File: src/rtl/alu_muldiv_sequencer.sv
`default_nettype none
// ============================================================================
// Module      : alu_muldiv_sequencer
// Description : Iterative 32-step unsigned multiply (MULTU) / divide (DIVU)
//               controller. It borrows the shared EX-stage ALU for the
//               add/subtract of each step. Shifting, carry/borrow detection
//               and step counting are done locally. Results land in HI/LO.
// Revision    : 1.0 - initial release
// ============================================================================
module alu_muldiv_sequencer #(
  parameter logic [4:0] ALU_ADD = 5'd0,
  parameter logic [4:0] ALU_SUB = 5'd1,
  parameter int         STEPS   = 32
) (
  input  logic        Clk,
  input  logic        Rst,
  input  logic        Start,
  input  logic        Op,
  input  logic [31:0] OpA,
  input  logic [31:0] OpB,
  output logic [4:0]  AluCtl,
  output logic [31:0] AluA,
  output logic [31:0] AluB,
  input  logic [31:0] AluResult,
  input  logic        AluZero,
  output logic        Busy,
  output logic        Done,
  output logic        DivByZero,
  output logic [31:0] Hi,
  output logic [31:0] Lo
);

  typedef enum logic [1:0] {
    S_IDLE = 2'd0,
    S_MUL  = 2'd1,
    S_DIV  = 2'd2,
    S_FIN  = 2'd3
  } state_t;

  localparam logic [4:0] C_LAST_STEP = 5'(STEPS - 1);

  // acc_hi/acc_lo hold {P_hi, P_lo} while multiplying and {R, Q} while
  // dividing; opnd holds the multiplicand M or the divisor D.
  state_t      state_q, state_d;
  logic [4:0]  count_q, count_d;
  logic [31:0] acc_hi_q, acc_hi_d;
  logic [31:0] acc_lo_q, acc_lo_d;
  logic [31:0] opnd_q, opnd_d;
  logic [31:0] hi_q, hi_d;
  logic [31:0] lo_q, lo_d;
  logic        dbz_q, dbz_d;

  logic        w_carry;
  logic        w_take;
  logic [31:0] w_shifted;
  logic [31:0] w_mul_hi, w_mul_lo;
  logic [31:0] w_div_hi, w_div_lo;

  // Per-step datapath: next accumulator values for both algorithms
  always_comb begin
    w_carry   = (AluResult < acc_hi_q);
    w_shifted = {acc_hi_q[30:0], acc_lo_q[31]};
    // A set shifted-out bit means the true remainder exceeds 32 bits,
    // so it is always at least D.
    w_take    = acc_hi_q[31] | (w_shifted >= opnd_q);
    if (acc_lo_q[0]) begin
      {w_mul_hi, w_mul_lo} = {w_carry, AluResult, acc_lo_q[31:1]};
    end else begin
      {w_mul_hi, w_mul_lo} = {1'b0, acc_hi_q, acc_lo_q[31:1]};
    end
    w_div_hi = w_take ? AluResult : w_shifted;
    w_div_lo = {acc_lo_q[30:0], w_take};
  end

  // Next-state, register updates and ALU operand selection
  always_comb begin
    state_d  = state_q;
    count_d  = count_q;
    acc_hi_d = acc_hi_q;
    acc_lo_d = acc_lo_q;
    opnd_d   = opnd_q;
    hi_d     = hi_q;
    lo_d     = lo_q;
    dbz_d    = dbz_q;
    AluCtl   = ALU_ADD;
    AluA     = 32'd0;
    AluB     = 32'd0;
    case (state_q)
      S_IDLE: begin
        if (Start) begin
          dbz_d   = 1'b0;
          count_d = 5'd0;
          if (!Op) begin
            state_d  = S_MUL;
            acc_hi_d = 32'd0;
            acc_lo_d = OpB;
            opnd_d   = OpA;
          end else if (OpB != 32'd0) begin
            state_d  = S_DIV;
            acc_hi_d = 32'd0;
            acc_lo_d = OpA;
            opnd_d   = OpB;
          end else begin
            state_d = S_FIN;
            hi_d    = OpA;
            lo_d    = 32'hFFFF_FFFF;
            dbz_d   = 1'b1;
          end
        end
      end
      S_MUL: begin
        AluCtl   = ALU_ADD;
        AluA     = acc_hi_q;
        AluB     = opnd_q;
        acc_hi_d = w_mul_hi;
        acc_lo_d = w_mul_lo;
        count_d  = count_q + 5'd1;
        if (count_q == C_LAST_STEP) begin
          state_d = S_FIN;
          hi_d    = w_mul_hi;
          lo_d    = w_mul_lo;
          count_d = 5'd0;
        end
      end
      S_DIV: begin
        AluCtl   = ALU_SUB;
        AluA     = w_shifted;
        AluB     = opnd_q;
        acc_hi_d = w_div_hi;
        acc_lo_d = w_div_lo;
        count_d  = count_q + 5'd1;
        if (count_q == C_LAST_STEP) begin
          state_d = S_FIN;
          hi_d    = w_div_hi;
          lo_d    = w_div_lo;
          count_d = 5'd0;
        end
      end
      S_FIN: begin
        state_d = S_IDLE;
      end
      default: begin
        state_d = S_IDLE;
      end
    endcase
  end

  // State and datapath registers; reset discards any partial result
  always_ff @(posedge Clk or negedge Rst) begin
    if (!Rst) begin
      state_q  <= S_IDLE;
      count_q  <= 5'd0;
      acc_hi_q <= 32'd0;
      acc_lo_q <= 32'd0;
      opnd_q   <= 32'd0;
      hi_q     <= 32'd0;
      lo_q     <= 32'd0;
      dbz_q    <= 1'b0;
    end else begin
      state_q  <= state_d;
      count_q  <= count_d;
      acc_hi_q <= acc_hi_d;
      acc_lo_q <= acc_lo_d;
      opnd_q   <= opnd_d;
      hi_q     <= hi_d;
      lo_q     <= lo_d;
      dbz_q    <= dbz_d;
    end
  end

  assign Busy      = (state_q == S_MUL) || (state_q == S_DIV);
  assign Done      = (state_q == S_FIN);
  assign DivByZero = dbz_q;
  assign Hi        = hi_q;
  assign Lo        = lo_q;

  // The shared ALU must never see unknown operands while the pipeline owns it
  a_idle_known: assert property (@(posedge Clk) disable iff (!Rst)
    (state_q == S_IDLE) |-> !$isunknown({AluCtl, AluA, AluB}));

  // The zero flag must agree with the result the steps consume
  a_zero_consistent: assert property (@(posedge Clk) disable iff (!Rst)
    Busy |-> (AluZero == (AluResult == 32'd0)));

endmodule
`default_nettype wire

File: config.mk
export PLATFORM = asap7
export DESIGN_NAME = alu_muldiv_sequencer
export DESIGN_NICKNAME = d
export VERILOG_FILES = /design/src/rtl/alu_muldiv_sequencer.sv
export SDC_FILE = /design/constraint.sdc
export NUM_CORES = 1
export LEC_CHECK = 0
export BUFFER_PORTS_ARGS = -buffer_cell BUFx4_ASAP7_75t_R
export CORE_ASPECT_RATIO = 1.1
export CORE_MARGIN = 1
export CORE_UTILIZATION = 60
export CORNER = BC
export CTS_CLUSTER_SIZE = 16
export DETAILED_ROUTE_END_ITERATION = 8
export GPL_TIMING_DRIVEN = 0
export HOLD_SLACK_MARGIN = 15.0
export MAX_ROUTING_LAYER = M5
export PLACE_DENSITY_LB_ADDON = 0.12
export SYNTH_ARGS = -nofsm -noshare
export SYNTH_HDL_FRONTEND = slang
export SYNTH_SLANG_ARGS = --single-unit
File: constraint.sdc
# times in ps, capacitances in fF
create_clock -name Clk -period 790 [get_ports Clk]
set_input_delay 158 -clock Clk [delete_from_list [all_inputs] [get_ports Clk]]
set_output_delay 158 -clock Clk [all_outputs]
set_load 1 [all_outputs]
# After elaboration in Yosys (flattened, before gate mapping)
# Index checks and enable logic that the tools add are counted.
# totals
reg_bits	168
input_bits	101
out_inout_bits	136
wordCells	74
# classes
add_sub_neg	1
magnitude_cmp	2
n_eq_ne	12
n_mux	38
bitwise_logic	1
n_reduce_logical	12
# ops
cell	n
two-way mux 32 bit	22
case mux 32 bit (3 select lines)	4
case mux 32 bit (2 select lines)	1
>= comparator 32 bit	1
< comparator 32 bit	1
nonzero test 32 bit	1
two-way mux 5 bit	2
inequality test 2 bit, second input constant	5
case mux 5 bit (2 select lines)	1
two-way mux 2 bit	3
case mux 2 bit (3 select lines)	1
AND reduction 2 bit	3
AND reduction 3 bit	2
AND reduction 6 bit	1
adder 5 x 1 -> 5 bit, second input constant	1
equality test 5 bit, second input constant	1
equality test 2 bit, second input constant	2
two-way mux 1 bit	4
inequality test 2 x 1 -> 1 bit, second input constant	2
inequality test 3 bit, second input constant	1
nonzero test 3 bit	1
equality test 2 x 1 -> 1 bit, second input constant	1
zero test 2 bit	1
nonzero test 2 bit	1
other kinds (3)	3

# Longest topological paths before layout
# Gate-level depths: netlist of the first run.
# logic_depth
ltp_word	5
depth_mapped	12
mapped_depth_nobuf	9

# Worst setup path after synthesis of the first run
# Ideal clock, no wire load.
# synth_timing
path_type	in2reg
from	input port OpB[16]
to	register hi_q[12], in the netlist Hi[12]
arrival_time_ps	397.0
required_ps	774.5
setup_slack_ps	377.5
stages	10
path_cell_list	OR4x1 > OR5x1 > OR4x1 > OR5x1 > OR3x1 > AOI21x1 > AOI21x1 > BUFx3 > BUFx3 > AOI22x1
# synth_between
elab_chain_cells	3
# synth_rtl
element	line	rtl
start: declaration	20	input logic [31:0] OpB,
nonzero test 32 bit	98	end else if (OpB != 32'd0) begin
inequality test 2 bit (no source line)	n/a	
AND reduction 6 bit (no source line)	n/a	
end signal: assignment	165	hi_q <= hi_d;
end: declaration	49	logic [31:0] hi_q, hi_d;
# No other way between the ends.
# A chain may end at the register's enable or synchronous reset.

# Worst setup path after layout of the first run
# layout_timing
from	register state_q[1]
to	output port AluB[16]
# layout_between
elab_chain_cells	3
elab_cells_between_ends	4
# layout_rtl
element	line	rtl
start: declaration	44	state_t state_q, state_d;
start signal: assignment	160	state_q <= state_d;
equality test 2 x 1 -> 1 bit or equality test 2 bit (tied branches)	88	case (state_q)
OR reduction 2 bit (no source line) *	n/a	
two-way mux 32 bit *	88	
end: declaration	23	output logic [31:0] AluB,
# Every way passes the cells marked *; elsewhere a longest branch is shown, timed or not.

==> flow_summary.yaml, run 1 <==
status:
  status: "complete, no violations"
yosys:
  synth.most_common_cell: "AO21x1"
  syn-cell-area_um2: 168.4
  netlist-cell-type-count: 36
  synthTopCellsByCount: "192 x AO21x1, 168 x DFFASRHQNx1, 148 x INVx1, 90 x BUFx2"
  synth-seq-area-share_pct: 37.81
  synthCells: 1255
  yosys.area.top_type: "DFFASRHQNx1"
  syn_avg_cell_area_um2: 0.1342
  ys.flop_type: "DFFASRHQNx1"
  synth_top_area_share_pct: 37.81
  synthTopCellsByArea: "DFFASRHQNx1 38%, AO21x1 10%, AOI22x1 6.1%"
  synth_warnings: 1
  async_flop_share_pct: 100.0
  ys_seq_elements: 168
timing:
  fin_skew_ps: 10.45
  fin_tns_setup_ps: 0
  max-slew-margin-rel_pct: 50.63
  period_share_pct: 62.85
  drv_slew: 0
  min_period_ps: 496.5
  worst_slew_pin_slew_ps: 158.0
  clock.fmax_mhz: 2014
  whs_ps: 38.60
  hold_violations: 0
  finalSetupViolCount: 0
  rsz0062_at_grt: "false"
route:
  drt-wirelength-per-cell_um: 2.730
  wl_m3_um: 2407
  ant_nets: 0
  dr_wl_m4_um: 779
  viasPerCell: 8.169
  vias: 14850
  routed_wl_um: 4964
  drtIter0Drc: 378
  m2_length_um: 1518
  drc_errors: 0
  first_pass_iters: 4
critical_path:
  worst-path-max-fanout: 10
  cp_num_buf_inv: 5
  cp-start-kind: "flop"
  cpMostUsedCell: "BUFx2"
  critPathRequiredTime_ps: 632
  cp.arrival_ps: 339
  slowest_delay_ps: 44
  path_delay_family: "buffers and inverters"
  path_cells: "BUFx2 > INVx1 > NAND2x1 > AND2x2 > BUFx2 > BUFx2 > NOR2x1 > BUFx4"
  slowest_stage: "NAND2x1"
  worst-setup-path-type: "flop to primary output"
  cp-end-kind: "primary output"
global_route:
  grtUsageTotal_pct: 21.57
  grt_pass1_wl_um: 7303
  grt_max_degree: 169
  overflow: 0
  grt_pass1_vias: 13050
power:
  vdd_ir_drop_max_uv: 5023
  power_density_nw_per_um2: 10600
  leakagePower_nw: 114.3
  finalPower_w: 0.002223
die:
  start_util_pct: 61.19
  boundaryPins: 237
  fp.dieW_um: 17.98
  rows: 64
  die_area_um2: 351.8
  die_h_um: 19.57
  core-area_um2: 275.3
clock_tree:
  post_cts_resize_count: 0
  hold_buffers: 0
  cts_buffer_depth: 2
  cts_setup_buffers: 0
  root_buffer: "BUFx4"
  cts_sinks: 168
  cts_tree: "built"
  clkLatencyLatePin_ps: 70
  clkTransAtPathRegs_ps: 16
  numCtsBuffers: 17
  htreeDepth: 4
finish:
  fin_util_pct: 76.16
  diodes: 0
  area_growth_pct: 24.46
  num-fill-cells: 1442
  nets: 1778
  multi_input_area_um2: 91.20
  drive_gt1_share_pct: 35.50
  ff_latch_area_um2: 63.69
placement:
  io_buffers: 231
  hpwlAfterDp_um: 3897
  place_congestion: 0.7370
hold_path:
  min_path_type: "flop to flop"
run:
  cap_violations: 0
## power breakdown
| group | switching, W | leakage [nW] | internal [W] |
|---|---|---|---|
| combinational | 0.000685 | 89.8 | 0.000663 |
| clock | 0.000141 | 4.52 | 0.000143 |
| sequential | 0.000142 | 20.0 | 0.000449 |
## placed cells by master (no fill, tap or decap), types with 17 or more instances in the layout
cell type and n:
AND2x2 49, AND3x1 64, AO21x1 192, AO221x1 30, AO22x1 17, AOI21x1 40, AOI22x1 71, BUFx2 91
BUFx4 232, DFFASRHQNx1 168, INVx1 148, NAND2x1 70, NOR2x1 71, OA211x2 51, OA21x2 40, OA22x2 38
TIEHIx1 168, XNOR2x2 22, XOR2x2 18
## flip-flops by register name, indices dropped and copies added (netlist names)
register   cells
DivByZero      1
Hi            32
Lo            32
acc_hi_q      32
acc_lo_q      32
count_q        5
opnd_q        32
state_q        2
## metrics by stage
step	worst slack (ps)	area, um2	std cells
after floorplan	377.5	175.9	1425
after global placement	313.3	203.2	1784
after detailed placement	312.0	203.2	1784
after CTS	297.1	209.0	1816
after global routing	284.2	209.6	1818
final	293.5	209.6	1818
## routing by layer
layer | up-vias | global-route usage, % | share of wire, %
M7 | - | - | 0
M6 | 0 | - | 0
M5 | 0 | 5.518 | 5.2
M4 | 236 | 4.527 | 16
M3 | 1563 | 33.14 | 48
M2 | 7954 | 38.19 | 31
M1 | 5099 | - | -
## final timing paths
| kind | startpoint | endpoint | slack, ps | depth (start not counted) |
|---|---|---|---|---|
| setup / recovery | state_q[1] | AluB[16] | 294 | 8 |
| hold / removal | Lo[9] | Lo[9] | 39 | 1 |
| setup reg to reg | opnd_q[31] | Hi[18] | 447 | 11 |
| hold reg to reg | Lo[9] | Lo[9] | 39 | 1 |
| max in group asynchronous | Rst | acc_hi_q[6] | 580 | 2 |
| min in group asynchronous | Rst | Hi[25] | 97 | 1 |
## kinds of logic after synthesis
logic type / after synthesis / synth area share [%]
other: 2 / 0.05193
flip-flops: 168 / 37.81
AO/OA/AOI/OAI: 496 / 33.78
buffers and inverters: 243 / 7.998
XOR/XNOR: 40 / 3.809
AND/OR/NAND/NOR: 293 / 15.54
adder cells (fa/ha/maj): 13 / 1.013
## cell type report
class	instances	share of cell area, %
Multi-Input combinational cell	842	43.50
Sequential cell	168	30.38
Timing Repair Buffer	233	11.55
Tie cell	172	3.589
Buffer	95	3.338
Inverter	148	3.088
Tap cell	128	1.780
Clock buffer	19	1.753
Clock inverter	13	1.022
(Power assumes the default switching activity.)
==> run 2, diff against run 1 <==
- CORE_UTILIZATION: 60 -> 58
- clock period: 790 -> 500 ps (I/O delays scaled with it)
==> flow_summary.yaml, run 2 (same netlist as run 1, synthesis figures left out) <==
timing:
  min_period_ps: 441.5
  finalSetupViolCount: 0
  worst_slew_pin_slew_ps: 144.7
  worst_slack_ps: 58.47
  max-slew-margin-rel_pct: 54.77
  fin_skew_ps: 5.966
  rsz0062_at_grt: "false"
  hold_violations: 0
  period_share_pct: 88.31
  fin_tns_setup_ps: 0
  drv_slew: 0
  clock.fmax_mhz: 2265
critical_path:
  cp-end-kind: "primary output"
  cp-start-kind: "flop"
  cp.arrival_ps: 342
  worst-path-max-fanout: 10
  critPathRequiredTime_ps: 400
  worst-setup-path-type: "flop to primary output"
clock_tree:
  cts_setup_buffers: 0
  cts_buffer_depth: 2
  cts_tree: "built"
  post_cts_resize_count: 0
  htreeDepth: 4
  hold_buffers: 0
  root_buffer: "BUFx4"
  clkTransAtPathRegs_ps: 14
  clkLatencyLatePin_ps: 66
  cts_sinks: 168
  numCtsBuffers: 17
placement:
  place_ws_ps: 96.56
  io_buffers: 231
  place_congestion: 0.6982
  dp.cells: 1788
  hpwlAfterDp_um: 3795
status:
  status: "complete, no violations"
die:
  start_util_pct: 59.25
  boundaryPins: 237
  fp.dieW_um: 18.25
  die_area_um2: 362.6
  core-area_um2: 284.3
  die_h_um: 19.87
  rows: 65
route:
  dr_wl_m4_um: 685
  drt-wirelength-per-cell_um: 2.648
  drtIter0Drc: 502
  routed_wl_um: 4817
  first_pass_iters: 4
  m2_length_um: 1552
  vias: 14590
  viasPerCell: 8.020
  drc_errors: 0
  wl_m3_um: 2392
  ant_nets: 0
finish:
  final_common_cell: "BUFx4"
  mostFrequentLayoutCells: "232 x BUFx4, 192 x AO21x1, 168 x DFFASRHQNx1, 168 x TIEHIx1, 148 x INVx1"
  nets: 1778
  num-fill-cells: 1562
  drive_gt1_share_pct: 35.46
  area_growth_pct: 24.50
  diodes: 0
  instances_no_fill: 1819
global_route:
  grt_max_degree: 79
  grt_pass1_wl_um: 7172
  grtUsageTotal_pct: 20.45
  overflow: 0
  grt_pass1_vias: 12840
hold_path:
  min_path_type: "flop to flop"
power:
  switching_share_pct: 43.24
  finalPower_w: 0.003501
  p_sw_w: 0.001514
  p_comb_share_pct: 60.4
  clkPwrFrac_pct: 13.0
  power.internal_w: 0.001987
  seqPwrFrac_pct: 26.6
  vdd_ir_drop_max_uv: 7159
  leakagePower_nw: 114.4
  power_density_nw_per_um2: 16700
run:
  cap_violations: 0
==> run 2: cell types whose count changed in the layout (fill, tap and decap cells not counted), sizes merged <==
cell / before / now
INV: 157 / 156
==> run 2: worst max-delay path, cell delays in order, from the launching register on <==
cell and delay [ps]:
DFFASRHQNx1 39, BUFx2 21, INVx1 18, NAND2x1 46
AND2x2 36, BUFx2 31, BUFx2 36, NOR2x1 15
BUFx4 22
==> run 2: stage by stage <==
| step | utilization, % | instance area, um2 | hold slack (ps) |
|---|---|---|---|
| 3_5_place_dp | 71.71 | 203.9 | 38.55 |
| 4_1_cts | 73.76 | 209.7 | 38.75 |
| 6_report | 73.76 | 209.7 | 38.36 |
| 3_3_place_gp | 71.49 | 203.2 | 38.34 |
| 2_1_floorplan | - | 175.9 | 37.25 |
| 5_1_grt | 73.76 | 209.7 | 37.63 |
==> run 2: final cells by class <==
cell class / instances / area [um2] / area share (%)
clock buffers: 19 / 3.776 / 1.801
flip-flops and latches: 168 / 63.69 / 30.37
tie cells: 172 / 7.523 / 3.587
clock inverters: 12 / 2.056 / 0.9803
inverters: 148 / 6.474 / 3.087
well taps: 130 / 3.791 / 1.808
repair buffers: 233 / 24.22 / 11.55
multi-input cells: 842 / 91.20 / 43.49
plain buffers: 95 / 6.998 / 3.337
==> run 2: metal layers <==
metal / vias to the layer above / global-route usage (%) / part of all wire, %
M7: - / - / 0
M6: 0 / - / 0
M5: 0 / 4.110 / 3.9
M4: 176 / 3.888 / 14
M3: 1428 / 32.30 / 50
M2: 7887 / 36.41 / 32
M1: 5098 / - / -
==> run 2: path summary, 6_finish.rpt <==
kind                            start        to  slack (ps)  cells past startpoint
max                        state_q[1]  AluB[20]          58                      8
min                             Lo[3]     Lo[3]          38                      1
max reg2reg                opnd_q[31]    Hi[17]         150                     11
min reg2reg                     Lo[3]     Lo[3]          38                      1
max in group asynchronous         Rst     Lo[1]         320                      3
min in group asynchronous         Rst    Hi[27]          39                      1
==> run 2: power by group through the flow <==
stage / registers [W] / logic, W / clock network (W)
after global routing: 0.000940 / 0.00218 / 0.000469
final: 0.000931 / 0.00211 / 0.000456
after global placement: 0.000938 / 0.00207 / 0
after CTS: 0.000929 / 0.00209 / 0.000454
after floorplan: 0.000896 / 0.00159 / 0
after detailed placement: 0.000939 / 0.00208 / 0
==> run 3, diff against run 2 <==
- CORE_MARGIN: 1 -> 2
==> flow_summary.yaml, run 3 (same netlist as run 1, synthesis figures left out) <==
critical_path:
  worst-path-max-fanout: 10
  r2r_cells: 11
  worst-setup-path-type: "flop to primary output"
  path_cells: "BUFx2 > INVx1 > NAND2x1 > AND2x2 > BUFx2 > BUFx2 > NOR2x1 > BUFx4"
  slowest_delay_ps: 45
  critPathRequiredTime_ps: 400
  cpMostUsedCell: "BUFx2"
  cp-end-kind: "primary output"
  cp-start-kind: "flop"
  cp.arrival_ps: 345
  slowest_stage: "NAND2x1"
clock_tree:
  clkLatencyLatePin_ps: 66
  cts_buffer_depth: 2
  cts_sinks: 168
  cts_tree: "built"
  htreeDepth: 4
  numCtsBuffers: 17
  cts_setup_buffers: 0
  root_buffer: "BUFx4"
  clkTransAtPathRegs_ps: 15
  hold_buffers: 0
  post_cts_resize_count: 0
power:
  seqPwrFrac_pct: 26.5
  switching_share_pct: 43.67
  p_comb_share_pct: 60.3
  clkPwrFrac_pct: 13.2
  power.internal_w: 0.001984
  p_sw_w: 0.001538
  vdd_ir_drop_max_uv: 7786
  power_density_nw_per_um2: 16720
  leakagePower_nw: 114.4
route:
  routed_wl_um: 5231
  drtIter0Drc: 564
  drt-wirelength-per-cell_um: 2.874
  drc_errors: 0
  viasPerCell: 7.995
  vias: 14550
  first_pass_iters: 5
  ant_nets: 0
hold_path:
  min_path_type: "flop to flop"
  hold_depth: 1
timing:
  hold_violations: 0
  period_share_pct: 88.90
  finalSetupViolCount: 0
  drv_slew: 0
  min_period_ps: 444.5
  worst_slack_ps: 55.49
  max-slew-margin-rel_pct: 52.70
  whs_ps: 38.65
  rsz0062_at_grt: "false"
  fin_tns_setup_ps: 0
  worst_slew_pin_slew_ps: 151.4
  clock.fmax_mhz: 2250
  fin_skew_ps: 6.205
die:
  die_area_um2: 442.9
  start_util_pct: 59.44
  fp.dieW_um: 20.25
  boundaryPins: 237
  rows: 65
  die_h_um: 21.87
  core-area_um2: 283.4
finish:
  area_growth_pct: 25.07
  num-fill-cells: 1565
  drive_gt1_share_pct: 35.50
  diodes: 0
  final_common_cell: "BUFx4"
  mostFrequentLayoutCells: "232 x BUFx4, 192 x AO21x1, 168 x DFFASRHQNx1, 168 x TIEHIx1, 148 x INVx1"
  nets: 1778
global_route:
  grtUsageTotal_pct: 17.91
  grt_max_degree: 169
  grt_pass1_vias: 12900
  overflow: 0
  grt_pass1_wl_um: 7615
placement:
  place_ws_ps: 91.15
  io_buffers: 231
  place_congestion: 0.7019
  hpwlAfterDp_um: 4114
run:
  cap_violations: 0
status:
  status: "complete, no violations"
==> run 3: cell types whose count changed in the layout (fill, tap and decap cells not counted) <==
cell          before  now
BUFx8              1    0
INVx5              4    1
INVx4              3    2
CKINVDCx5p33       2    3
CKINVDCx6p67       1    4
INVx3              1    3
==> run 3: worst paths after layout <==
path / slack (ps) / to / start
setup / recovery: 55 / AluB[12] / state_q[1]
hold / removal: 39 / Lo[1] / Lo[1]
setup reg to reg: 145 / Hi[17] / opnd_q[31]
hold reg to reg: 39 / Lo[1] / Lo[1]
max in group asynchronous: 340 / Hi[24] / Rst
min in group asynchronous: 45 / Lo[4] / Rst
==> run 3: cell type report <==
| cell class | count | area, um2 | share of cell area (%) |
|---|---|---|---|
| tie cells | 172 | 7.523 | 3.571 |
| clock inverters | 14 | 3.178 | 1.509 |
| well taps | 130 | 3.791 | 1.799 |
| repair buffers | 233 | 24.22 | 11.50 |
| inverters | 148 | 6.474 | 3.073 |
| plain buffers | 95 | 6.998 | 3.322 |
| multi-input cells | 842 | 91.20 | 43.29 |
| flip-flops and latches | 168 | 63.69 | 30.23 |
| clock buffers | 18 | 3.601 | 1.709 |
==> run 3: power by group through the flow <==
stage / clock network (W) / logic [W] / registers, W
floorplan: 0 / 0.00159 / 0.000896
global placement: 0 / 0.00208 / 0.000939
detailed placement: 0 / 0.00210 / 0.000942
CTS: 0.000463 / 0.00211 / 0.000933
global route: 0.000478 / 0.00219 / 0.000942
finish: 0.000464 / 0.00213 / 0.000934
==> run 3: critical path: cells and delay by family (launching register included) <==
| family | cells | cell delay (ps) |
|---|---|---|
| flops | 1 | 40 |
| buf+inv | 5 | 133 |
| simple gates | 3 | 96 |
==> run 3: per-stage QoR <==
stage,cells,power (W),util (%),cell area [um2]
final,1820,0.003523,74.35,210.7
after global routing,1820,0.003609,74.35,210.7
after CTS,1818,0.003501,74.12,210.0
after detailed placement,1786,0.003039,71.73,203.2
after global placement,1786,0.003015,71.73,203.2
after floorplan,1425,0.002488,-,175.9
==> run 3: per-layer routing <==
layer	track usage, %	vias up	routed length [um]	share of wire [%]
M7	-	-	0	0
M6	-	0	0	0
M5	5.307	0	302	5.8
M4	5.124	206	839	16
M3	27.46	1442	2533	48
M2	29.53	7804	1554	30
M1	-	5099	-	-
